## src/rtl/scan_sequencer.sv

```systemverilog
// rtl/scan_sequencer.sv - sticker scan sequencer: alternates setup-move batches with colour samples
// Drives NUM_OBS observation steps plus a final restore batch, with a per-wait watchdog.
module scan_sequencer #(
    parameter int          NUM_OBS = 48,
    parameter logic [23:0] TIMEOUT = 24'd10_000_000
) (
    input  logic       clock,
    input  logic       reset,
    input  logic       start,
    input  logic       abort,
    input  logic       moves_done,
    input  logic       sample_valid,
    output logic       send_setup_moves,
    output logic [5:0] counter,
    output logic       sample_req,
    output logic       busy,
    output logic       scan_done,
    output logic       error
);

    typedef enum logic [2:0] {
        S_IDLE,
        S_REQ_MOVES,
        S_WAIT_MOVES,
        S_REQ_SAMPLE,
        S_WAIT_SAMPLE,
        S_ADVANCE,
        S_DONE,
        S_ERROR
    } state_e;

    localparam logic [5:0]  LAST_IDX   = 6'(NUM_OBS);
    localparam logic [23:0] TIMER_LAST = TIMEOUT - 24'd1;

    state_e      state_q, state_d;
    logic [5:0]  counter_q, counter_d;
    logic [23:0] timer_q, timer_d;
    logic        send_q, sample_q, busy_q, done_q, error_q;
    logic        timed_out;
    logic        in_wait_d;

    assign timed_out = (timer_q == TIMER_LAST);

    always_comb begin
        state_d   = state_q;
        counter_d = counter_q;
        case (state_q)
            S_IDLE, S_DONE, S_ERROR: begin
                if (start) begin
                    state_d   = S_REQ_MOVES;
                    counter_d = 6'd0;
                end
            end
            S_REQ_MOVES:  state_d = S_WAIT_MOVES;
            S_WAIT_MOVES: begin
                // The pulse wins over a timeout landing in the same cycle.
                if (moves_done)
                    state_d = (counter_q < LAST_IDX) ? S_REQ_SAMPLE : S_DONE;
                else if (timed_out)
                    state_d = S_ERROR;
            end
            S_REQ_SAMPLE: state_d = S_WAIT_SAMPLE;
            S_WAIT_SAMPLE: begin
                if (sample_valid)
                    state_d = S_ADVANCE;
                else if (timed_out)
                    state_d = S_ERROR;
            end
            S_ADVANCE: begin
                counter_d = counter_q + 6'd1;
                state_d   = S_REQ_MOVES;
            end
            default: state_d = S_IDLE;
        endcase

        if (abort && (state_q != S_IDLE)) begin
            state_d   = S_IDLE;
            counter_d = 6'd0;
        end
    end

    assign in_wait_d = (state_d == S_WAIT_MOVES) || (state_d == S_WAIT_SAMPLE);

    // Timer restarts on every state change, so each wait gets a fresh budget.
    always_comb begin
        timer_d = 24'd0;
        if (in_wait_d && (state_d == state_q))
            timer_d = timer_q + 24'd1;
    end

    always_ff @(posedge clock or posedge reset) begin
        if (reset) begin
            state_q   <= S_IDLE;
            counter_q <= 6'd0;
            timer_q   <= 24'd0;
            send_q    <= 1'b0;
            sample_q  <= 1'b0;
            busy_q    <= 1'b0;
            done_q    <= 1'b0;
            error_q   <= 1'b0;
        end else begin
            state_q   <= state_d;
            counter_q <= counter_d;
            timer_q   <= timer_d;
            send_q    <= (state_d == S_REQ_MOVES);
            sample_q  <= (state_d == S_REQ_SAMPLE);
            busy_q    <= (state_d != S_IDLE) && (state_d != S_DONE) && (state_d != S_ERROR);
            done_q    <= (state_d == S_DONE);
            error_q   <= (state_d == S_ERROR);
        end
    end

    assign send_setup_moves = send_q;
    assign sample_req       = sample_q;
    assign counter          = counter_q;
    assign busy             = busy_q;
    assign scan_done        = done_q;
    assign error            = error_q;

endmodule

```

## config.mk

```make
export PLATFORM = ihp-sg13g2
export DESIGN_NAME = scan_sequencer
export DESIGN_NICKNAME = d
export VERILOG_FILES = /design/src/rtl/scan_sequencer.sv
export SDC_FILE = /design/constraint.sdc
export NUM_CORES = 1
export LEC_CHECK = 0
export BUFFER_PORTS_ARGS = -buffer_cell sg13g2_buf_2
export CAP_MARGIN = 40
export CORE_MARGIN = 22
export CORE_UTILIZATION = 53
export DETAILED_ROUTE_END_ITERATION = 10
export PLACE_DENSITY_LB_ADDON = 0.12
export SLEW_MARGIN = 0
export SYNTH_ARGS = -nofsm -noshare
export SYNTH_HDL_FRONTEND = slang
export SYNTH_SLANG_ARGS = --single-unit
```

## constraint.sdc

```tcl
create_clock -name clock -period 1.4 [get_ports clock]
set_input_delay 0.07 -clock clock [delete_from_list [all_inputs] [get_ports clock]]
set_output_delay 0.07 -clock clock [all_outputs]
set_load 0.05 [all_outputs]
```

==> Word level (Yosys, flattened, before mapping) <==
Cells that the tools add are included.
{ "word_totals": {"inputBits": 6, "elab_cells": 51, "regBits": 38} }
{ "classes": {"order_cmp": 1, "n_reduce_logical": 11, "n_eq_ne": 18, "n_addsub": 2, "mux": 11} }
{ "ops": {"columns": ["op", "n"], "rows": [
  ["24-bit by 1-bit adder with 24-bit output, second input constant", 1],
  ["24-bit == test, second input constant", 1],
  ["24-bit 2-to-1 mux", 1],
  ["3-bit == test, second input constant", 7],
  ["3-bit 2-to-1 mux", 6],
  ["3-bit one-hot mux with 6 select lines", 1],
  ["3-bit by 2-bit == test with 1-bit output, second input constant", 4],
  ["6-bit 2-to-1 mux", 2],
  ["6-bit one-hot mux with 2 select lines", 1],
  ["3-bit inequality test, second input constant", 3],
  ["3-bit nonzero test", 3],
  ["6-bit by 1-bit adder with 6-bit output, second input constant", 1],
  ["3-bit by 1-bit == test with 1-bit output, second input constant", 2],
  ["6-bit less-than comparator, second input constant", 1],
  ["1-bit logical AND", 4],
  ["3-bit == test", 1],
  ["3-bit logical NOT", 1],
  ["3-bit OR reduction", 1],
  ["2-bit AND reduction", 1],
  ["1-bit logical OR", 1]
]} }

==> Depth between registers and ports, before layout <==
Gate-level depths: netlist of the first run.
{ "depth": {"depth_word": 9, "depth_mapped": 8} }

==> Worst setup path after synthesis of the first run <==
Ideal clock, no wire load.
{ "synth_timing": {"kind": "register to register", "from": "register timer_q[0] (netlist name)", "to": "register counter_q[0], in the netlist counter[0]", "path_buffers": 0, "slack_ns": 0.007, "path_stages_with_launch": 7, "arrival_ns": 1.273, "synth_period_minus_slack_ns": 1.393, "path_cell_list": "dfrbpq_1 -> nand4_1 -> or2_1 -> nor4_2 -> a221oi_1 -> mux2_2 -> a21o_1"} }
{ "synth_lines": {"columns": ["item", "line", "text"], "rows": [
  ["to (signal assigned)", "103", "counter_q <= counter_d;"],
  ["to (decl)", "36", "logic [5:0] counter_q, counter_d;"]
]} }

==> summary.md, run 1 <==
| Metric | Value |
|---|---|
| Crit path arrival time | `1.48 ns` |
| Yosys Warn Count | `1` |
| Max-slew violation count | `0` |
| Worst hold-check path type | `input port to register` |
| Area growth syn-to-layout | `18.04%` |
| Cell area after synthesis | `3701 um2` |
| Switch share | `25.61%` |
| Worst skew pair latency | `roughly 0.22 ns` |
| Drt first pass iters | `4` |
| Antenna violations before repair | `0` |
| Synth Area per Inst | `16.75 um2` |
| Power Internal | `2080 uW` |
| Register area share after synthesis | `50.29%` |
| Fin util | `about two thirds` |
| TritonCTS Buffers | `9` |
| Chip Width | `127.6 um` |
| Vias in the first global route | `~1800` |
| Clock transition at the registers of the reported paths | `0.04 ns` |
| Buffer depth of the longest clock path | `2` |
| Hold Fails Final Rpt | `0` |
| Setup-failing EPs final | `0` |
| Multi-input logic area | `about 1700 um2` |
| Fmax | `726.4 MHz` |
| Antenna Nets Post-Route | `0` |
| Leakage | `0.1601 uW` |
| Peak supply drop | `approximately 4 mV` |
| Min Tclk post-route | `1.377 ns` |
| Synth Instances | `221` |
| Yosys cell types | `30` |
| Core area | `6592 um2` |
| DR WL/cell | `22.38 um` |
| Site Rows | `21` |
| DRC | `0` |
| Vias | `~1800` |
| Detailed Route WL | `about 6.5 mm` |
| Gr usage total | `5.705%` |
| Port Buffers | `16` |
| Die area | `16270 um2` |
| Clk sinks | `38` |
| Slew @ Worst Pin | `0.2355 ns` |
| Sequential Power Share | `57.8%` |
| Register area | `~1900 um2` |
| Period utilization | `98.33%` |
| Pins over their fanout limit | `0` |
| Nets | `298` |
| CTS root buf | `buf_4` |
| Crit path kind | `register to register` |
| Initial drt markers | `approximately 140` |
| Number of antenna diodes | `0` |
| Starting density of the core | `56.15%` |
| Final instance area | `4369 um2` |
| Maxcap violations | `0` |
| Vias/cell | `6.205` |
| Cell Area, Placed | `about 4100 um2` |
| CP endpoint kind | `register` |
| Net switching power figure | `716.0 uW` |
| Clk network pwr share | `17.4%` |
| CP Launch Type | `register` |
| Relative slew slack | `between 90% and 100%` |
| PwrDens | `639.9 nW/um2` |
| CP max FO | `5` |
| Die Ht | `127.6 um` |
| Top FF cell, synth | `dfrbpq_1` |
| I/O pins | `17` |
| Net Count, Synth | `227` |
| Dpl hpwl | `4.886 mm` |
| Gpl congestion | `0.4890` |
| First-pass GRT wire length | `10.53 mm` |
| Well Taps | `0` |
| Outcome | `completed` |
| RSZ-0062 raised after global routing | `true` |
| Comb pwr share | `~25%` |
| Clock Skew | `about 0.0025 ns` |
| Share of layout cells above drive strength 1 | `19.52%` |
| CTS H-tree lvls | `3` |
| Largest net degree at the start of global routing | `9` |
| Total congestion overflow | `0` |
| Filler cells | `321` |
| WP data required | `1.51 ns` |
| Yosys reg bits | `38` |
| CTS tree | `built` |
## cells in the final DEF, fill, tap and decap left out, types with 3 or more instances in the layout
master / instances
xnor2_1: 14
and2_1: 4
nand3_1: 8
nor2b_1: 4
xor2_1: 13
dfrbpq_1: 33
nor2_1: 22
o21ai_1: 7
a21o_1: 6
nor3_1: 30
inv_1: 15
nor4_2: 3
dfrbpq_2: 5
or4_1: 3
a21oi_1: 8
buf_1: 36
nand4_1: 10
buf_2: 29
nand2_1: 10
buf_4: 10
## sequential cells by signal, summed over array words and instances (netlist names)
signal and count:
busy 1, counter 6, error 1, sample_req 1, scan_done 1, send_setup_moves 1
state_q 3, timer_q 24
## worst paths after layout
check	slack, ns	depth (start not counted)	startpoint	endpoint
hold / removal	0.19	5	abort	timer_q[11]
setup reg to reg	0.02	7	timer_q[16]	counter[2]
max in group asynchronous	0.80	4	reset	timer_q[9]
min in group asynchronous	0.21	2	reset	counter[3]
setup / recovery	0.02	7	timer_q[16]	counter[2]
hold reg to reg	0.33	2	timer_q[23]	timer_q[23]
## Yosys cell counts (7+ instances only)
cell	instances	area, um2
dfrbpq_1	38	1862
a21oi_1	8	72.58
inv_1	13	70.76
nand4_1	10	108.9
nand2_1	12	87.09
a21o_1	7	88.91
nand3_1	8	72.58
xor2_1	13	188.7
nor3_1	32	290.3
nor2_1	22	159.7
xnor2_1	14	203.2
o21ai_1	7	63.50
## kinds of logic (layout without fill, tap and decap cells)
family / after synthesis / in the layout / synth area share (%)
xor gates and xnor gates: 27 / 27 / 10.59
AOI/OAI and AO/OA: 23 / 23 / 6.471
DFF: 38 / 38 / 50.29
muxes: 1 / 1 / 0.5392
and+or+nand+nor: 113 / 113 / 28.63
buffers and inverters: 19 / 90 / 3.480
## per-stage QoR
stage | TNS [ns] | setup slack (ns) | power, uW | hold WS [ns] | std cells
floorplan | 0 | 0.007198 | 2070 | 0.2887 | 221
global placement | 0 | 0.03071 | 2238 | 0.3160 | 270
detailed placement | -0.01873 | -0.009941 | 2259 | 0.3171 | 270
CTS | 0 | 0.01262 | 2753 | 0.1681 | 283
global route | -0.5140 | -0.05311 | 2913 | 0.1884 | 292
finish | 0 | 0.02342 | 2796 | 0.1937 | 292
## critical path, stage by stage, from the launching register on
cell and delay, ns:
dfrbpq_1 0.21, nor4_2 0.20, nand2_2 0.09, nor4_2 0.20, a221oi_1 0.17, buf_1 0.10, mux2_2 0.16, a21o_1 0.13
## power groups by stage
stage / clock network (uW) / logic, uW / registers [uW]
final: 485 / 696 / 1610
after global routing: 541 / 752 / 1620
after CTS: 499 / 641 / 1610
after detailed placement: 0 / 627 / 1630
after global placement: 0 / 611 / 1630
after floorplan: 0 / 367 / 1700
## layer usage
metal / part of all wire [%] / vias to the layer above / track usage (%) / wire length, um
Metal3: 39 / 60 / 8.280 / 2548
Metal4: 4.5 / 2 / 0.02939 / 291
Metal2: 56 / 809 / 15.43 / 3683
Metal1: - / 941 / - / -
Metal5: 0.15 / - / 0 / 10
## cell type report
type | count | area share, %
clock inverter | 2 | 0.2492
clock buffer | 9 | 2.990
inverter | 13 | 1.620
multi-input combinational | 164 | 39.99
timing repair buffer | 66 | 12.33
sequential | 38 | 42.82
## what timing repair did
item	in CTS	in global routing
pin swaps	1	11
setup endpoints to repair	8	31
hold buffers	0	0
setup buffers	2	9
gates resized for setup	0	16
No activity file was read; power rests on OpenSTA's default activity.
==> run 2: changes to the inputs <==
--- a/config.mk
+++ b/config.mk
@@ -8,9 +8,9 @@
 export BUFFER_PORTS_ARGS = -buffer_cell sg13g2_buf_2
 export CAP_MARGIN = 40
 export CORE_MARGIN = 22
-export CORE_UTILIZATION = 53
+export CORE_UTILIZATION = 45
 export DETAILED_ROUTE_END_ITERATION = 10
-export PLACE_DENSITY_LB_ADDON = 0.12
+export PLACE_DENSITY = 0.67
 export SLEW_MARGIN = 0
 export SYNTH_ARGS = -nofsm -noshare
 export SYNTH_HDL_FRONTEND = slang
==> summary.md, run 2 (synthesis gave the netlist of run 1 again) <==
| Metric | Value |
|---|---|
| Total congestion overflow | `0` |
| Metal3 Resource Use GR | `7.929%` |
| Max-slew violation count | `0` |
| Site Rows | `23` |
| Die area | `~18000 um2` |
| Antenna violations before repair | `0` |
| CTS tree | `built` |
| Drt first pass iters | `5` |
| Clock transition at the registers of the reported paths | `0.04 ns` |
| Vias | `1776` |
| # hold bufs at CTS | `0` |
| CTS H-tree lvls | `3` |
| CP max FO | `4` |
| Share of layout cells above drive strength 1 | `16.89%` |
| Clk sinks | `38` |
| Crit path arrival time | `1.44 ns` |
| Hold slack | `about 0.18 ns` |
| Relative slew slack | `90.84%` |
| Core area | `7845 um2` |
| CTS root buf | `buf_4` |
| Commonest non-fill, non-tap cell in the layout | `buf_1` |
| Worst skew pair latency | `0.23 ns` |
| Pins over their fanout limit | `0` |
| Most Used Layer, Global Route | `Metal2` |
| Initial drt markers | `59` |
| Most frequent cells in the layout | `buf_1 (39), dfrbpq_1 (37), nor3_1 (30)` |
| Slew @ Worst Pin | `approximately 0.23 ns` |
| Buffer depth of the longest clock path | `2` |
| Vias/cell | `6.000` |
| CP most frequent cell | `nor3_1` |
| Gr usage total | `5.132%` |
| Crit path kind | `register to register` |
| Well Taps | `0` |
| Detailed Route WL | `6.253 mm` |
| Power, Total | `2752 uW` |
| Routing usage on Metal4 | `0%` |
| Clock Skew | `0.004337 ns` |
| DR WL/cell | `around 21 um` |
| Max reg flops | `24` |
| Peak supply drop | `10.43 mV` |
| Crit path cell chain | `buf_2 -> nand4_1 -> nor4_2 -> nand3_1 -> buf_1 -> nor3_1 -> xnor2_1 -> nor3_1` |
| Setup-failing EPs final | `0` |
| Largest stage delay, worst path | `0.19 ns` |
| Leakage | `0.2297 uW` |
| Hold Fails Final Rpt | `0` |
| Crit-path slowest cell | `dfrbpq_1` |
| CP bufs+invs | `2` |
| WP data required | `1.49 ns` |
| Reg with most FFs | `timer_q` |
| Vias in the first global route | `1863` |
| Top delay family on crit path | `simple AND/OR/NAND/NOR gates` |
| Port Buffers | `16` |
| Area growth syn-to-layout | `18.82%` |
| Min Tclk post-route | `1.344 ns` |
| Gpl congestion | `0.4782` |
| Largest net degree at the start of global routing | `9` |
| Nets | `302` |
| Metal2 Use GR | `13.28%` |
| Fmax | `743.8 MHz` |
| Chip Width | `134.7 um` |
| Period utilization | `between 90 and 100%` |
| Dpl hpwl | `4.646 mm` |
| Antenna Nets Post-Route | `0` |
| DRC | `0` |
| Die Ht | `134.7 um` |
| Filler cells | `451` |
| Worst hold-check path type | `input port to register` |
| CP endpoint kind | `register` |
| CP Launch Type | `register` |
| PwrDens | `625.7 nW/um2` |
| Number of antenna diodes | `0` |
| Outcome | `completed` |
| TritonCTS Buffers | `9` |
| I/O pins | `17` |
| First-pass GRT wire length | `~10 mm` |
| Starting density of the core | `47.18%` |
| Maxcap violations | `0` |
-- run 2: changes by cell type in the layout (fill, tap and decap cells not counted), moves of 2 or more --
cell	change
dfrbpq_1	+4
buf_1	+3
nand2_1	+2
buf_4	+3
dfrbpq_2	-4
nand2_2	-2
buf_2	-2
-- run 2: timing repair --
action / 4_1_cts / 5_1_grt
setup buffers: 0 / 10
endpoints found under the setup margin: 4 / 22
gates resized for setup: 1 / 13
pin swaps: 0 / 7
-- run 2: worst min-delay path: stages --
cell     delay, ns
buf_2         0.06
inv_1         0.06
nand2_1       0.04
a21oi_1       0.04
nor2_1        0.06
o21ai_1       0.05
-- run 2: per-stage QoR --
stage          setup slack (ns)  std cells  util (%)  area [um2]  setup TNS [ns]
6_report                0.05563        296     56.06        4398               0
2_1_floorplan          0.007198        221         -        3701               0
3_5_place_dp            0.01298        275     52.54        4122               0
5_1_grt                -0.06651        296     56.06        4398         -0.1249
4_1_cts                0.001593        286     54.49        4275               0
3_3_place_gp            0.03249        275     52.54        4122               0
-- run 2: per-layer routing --
metal	share of wire, %	wire (um)	vias up
Metal5	0	0	-
Metal4	2.5	157	0
Metal3	42	2643	28
Metal2	55	3452	797
Metal1	-	-	951
-- run 2: path summary, 6_finish.rpt --
path | end | startpoint | slack [ns] | depth (start not counted)
setup / recovery | timer_q[23] | timer_q[11] | 0.06 | 8
hold / removal | counter[1] | abort | 0.18 | 6
setup reg to reg | timer_q[23] | timer_q[11] | 0.06 | 8
hold reg to reg | timer_q[23] | timer_q[23] | 0.34 | 2
max in group asynchronous | timer_q[23] | reset | 0.82 | 4
min in group asynchronous | counter[0] | reset | 0.21 | 2
-- run 2: layout make-up --
| class | instances | area (um2) | area share (%) |
|---|---|---|---|
| Inverter | 13 | 70.76 | 1.609 |
| Clock inverter | 2 | 10.89 | 0.2475 |
| Multi-Input combinational cell | 164 | 1736 | 39.48 |
| Sequential cell | 38 | 1863 | 42.37 |
| Clock buffer | 9 | 130.6 | 2.970 |
| Timing Repair Buffer | 70 | 586.1 | 13.33 |
-- run 2: power breakdown --
group	switching [uW]	internal (uW)
Clock	246	240
Sequential	44.9	1580
Combinational	392	248
==> run 3: changes to the inputs <==
--- a/config.mk
+++ b/config.mk
@@ -5,7 +5,7 @@
 export SDC_FILE = /design/constraint.sdc
 export NUM_CORES = 1
 export LEC_CHECK = 0
-export BUFFER_PORTS_ARGS = -buffer_cell sg13g2_buf_2
+export BUFFER_PORTS_ARGS = -buffer_cell sg13g2_buf_4
 export CAP_MARGIN = 40
 export CORE_MARGIN = 22
 export CORE_UTILIZATION = 45
==> summary.md, run 3 (synthesis gave the netlist of run 1 again) <==
| Metric | Value |
|---|---|
| Filler cells | `437` |
| CTS root buf | `buf_4` |
| Clk sinks | `38` |
| Placed cells | `269` |
| CP endpoint kind | `register` |
| Outcome | `completed` |
| RSZ-0062 raised after global routing | `true` |
| Commonest non-fill, non-tap cell in the layout | `dfrbpq_1` |
| Relative slew slack | `roughly nine tenths` |
| CTS tree | `built` |
| Worst hold-check path type | `input port to asynchronous set/reset pin` |
| Max reg flops | `24` |
| Worst skew pair latency | `0.23 ns` |
| Reg with most FFs | `timer_q` |
| Antenna violations before repair | `0` |
| Detailed Route WL | `about 6.1 mm` |
| Crit path kind | `register to register` |
| Starting density of the core | `47.18%` |
| PwrDens | `just over 600 nW/um2` |
| Core area | `7845 um2` |
| CP Launch Type | `register` |
| Antenna Nets Post-Route | `0` |
| Most frequent cells in the layout | `dfrbpq_1 (36), buf_1 (35), nor3_1 (31)` |
| Crit path cell chain | `nand2b_1 -> or4_1 -> nor4_2 -> a221oi_1 -> buf_1 -> or3_2 -> nor2_2` |
| Number of antenna diodes | `0` |
| Pins over their fanout limit | `0` |
| Initial drt markers | `70` |
| Largest stage delay, worst path | `0.22 ns` |
| Gpl congestion | `0.4786` |
| Area growth syn-to-layout | `20.44%` |
| Leakage | `0.2308 uW` |
| Fmax | `754.8 MHz` |
| Die Ht | `134.7 um` |
| TritonCTS Buffers | `9` |
| Port Buffers | `16` |
| Max-slew violation count | `0` |
| Hold Fails Final Rpt | `0` |
| Vias | `approximately 1700` |
| Flop-to-flop setup slack | `0.08 ns` |
| DR WL/cell | `about 21 um` |
| Register area | `1865 um2` |
| Maxcap violations | `0` |
| Vias in the first global route | `1723` |
| Clock Skew | `between 0.004 and 0.005 ns` |
| DRC | `0` |
| Power, Total | `2772 uW` |
| Nets | `roughly 300` |
| First-pass GRT wire length | `10.00 mm` |
| Buffer depth of the longest clock path | `2` |
| I/O pins | `17` |
| Well Taps | `0` |
| Multi-input logic area | `1751 um2` |
| Largest net degree at the start of global routing | `9` |
| Site Rows | `23` |
| Min Tclk post-route | `1.325 ns` |
| CTS H-tree lvls | `3` |
| Die area | `18140 um2` |
| Gr usage total | `4.911%` |
| Vias/cell | `5.924` |
| WP data required | `1.51 ns` |
| Crit path arrival time | `1.43 ns` |
| Slew @ Worst Pin | `0.2613 ns` |
| Post-Layout Cell Count | `~290` |
| Total congestion overflow | `0` |
| Crit-path slowest cell | `dfrbpq_1` |
| Clock transition at the registers of the reported paths | `~0.040 ns` |
| Chip Width | `134.7 um` |
| Setup-failing EPs final | `0` |
| Drt first pass iters | `4` |
| Share of layout cells above drive strength 1 | `a little under a fifth` |
| CP max FO | `4` |
| Peak supply drop | `3.689 mV` |
| Period utilization | `a little over nine tenths` |
| Dpl hpwl | `around 4.5 mm` |
==> run 3: final timing paths <==
check	start	to	cells past startpoint
hold reg to reg	timer_q[23]	timer_q[23]	2
min in group clock	abort	counter[1]	6
setup reg to reg	timer_q[11]	error	7
hold / removal	reset	timer_q[10]	2
setup / recovery	timer_q[11]	error	7
max in group asynchronous	reset	error	4
==> run 3: layer usage <==
| layer | GRT usage, % | vias to the layer above | routed length, um |
|---|---|---|---|
| Metal5 | 0 | - | 0 |
| Metal4 | 0 | 0 | 36 |
| Metal3 | 7.611 | 15 | 2636 |
| Metal2 | 12.67 | 771 | 3447 |
| Metal1 | - | 938 | - |
==> run 3: final cells by class <==
type,count,area share [%]
Sequential cell,38,41.84
Multi-Input combinational cell,164,39.28
Clock buffer,9,2.930
Clock inverter,2,0.2442
Timing Repair Buffer,65,14.12
Inverter,13,1.587
==> run 3: worst max-delay path, delay by kind of cell, from the launching register on <==
kind	cells	cell delay [ns]
AO/OA/AOI/OAI	1	0.18
AND/OR/NAND/NOR	5	0.69
flip-flops	1	0.22
buffers and inverters	1	0.11
==> run 3: power breakdown <==
part / internal [uW] / switching, uW
logic: 263 / 393
clock network: 240 / 246
registers: 1580 / 49.4
total: 2080 / 688
==> run 3: what timing repair did <==
action / CTS / global route
setup buffers: 0 / 11
hold buffers: 0 / 0
endpoints found under the setup margin: 20 / 33
gates cloned: 0 / 0
resized for setup: 4 / 17
pin swaps: 0 / 11
==> run 3: metrics by stage <==
step                area (um2)  hold slack (ns)  setup WS (ns)  util, %   TNS, ns
floorplan                 3701           0.2887       0.007198        -         0
global placement          4157           0.3241        0.01093    52.98         0
detailed placement        4157           0.3238       -0.03375    52.98   -0.3395
CTS                       4306           0.1546       0.006724    54.88         0
global route              4458           0.1514       -0.02103    56.82  -0.09564
finish                    4458           0.1505        0.07515    56.82         0
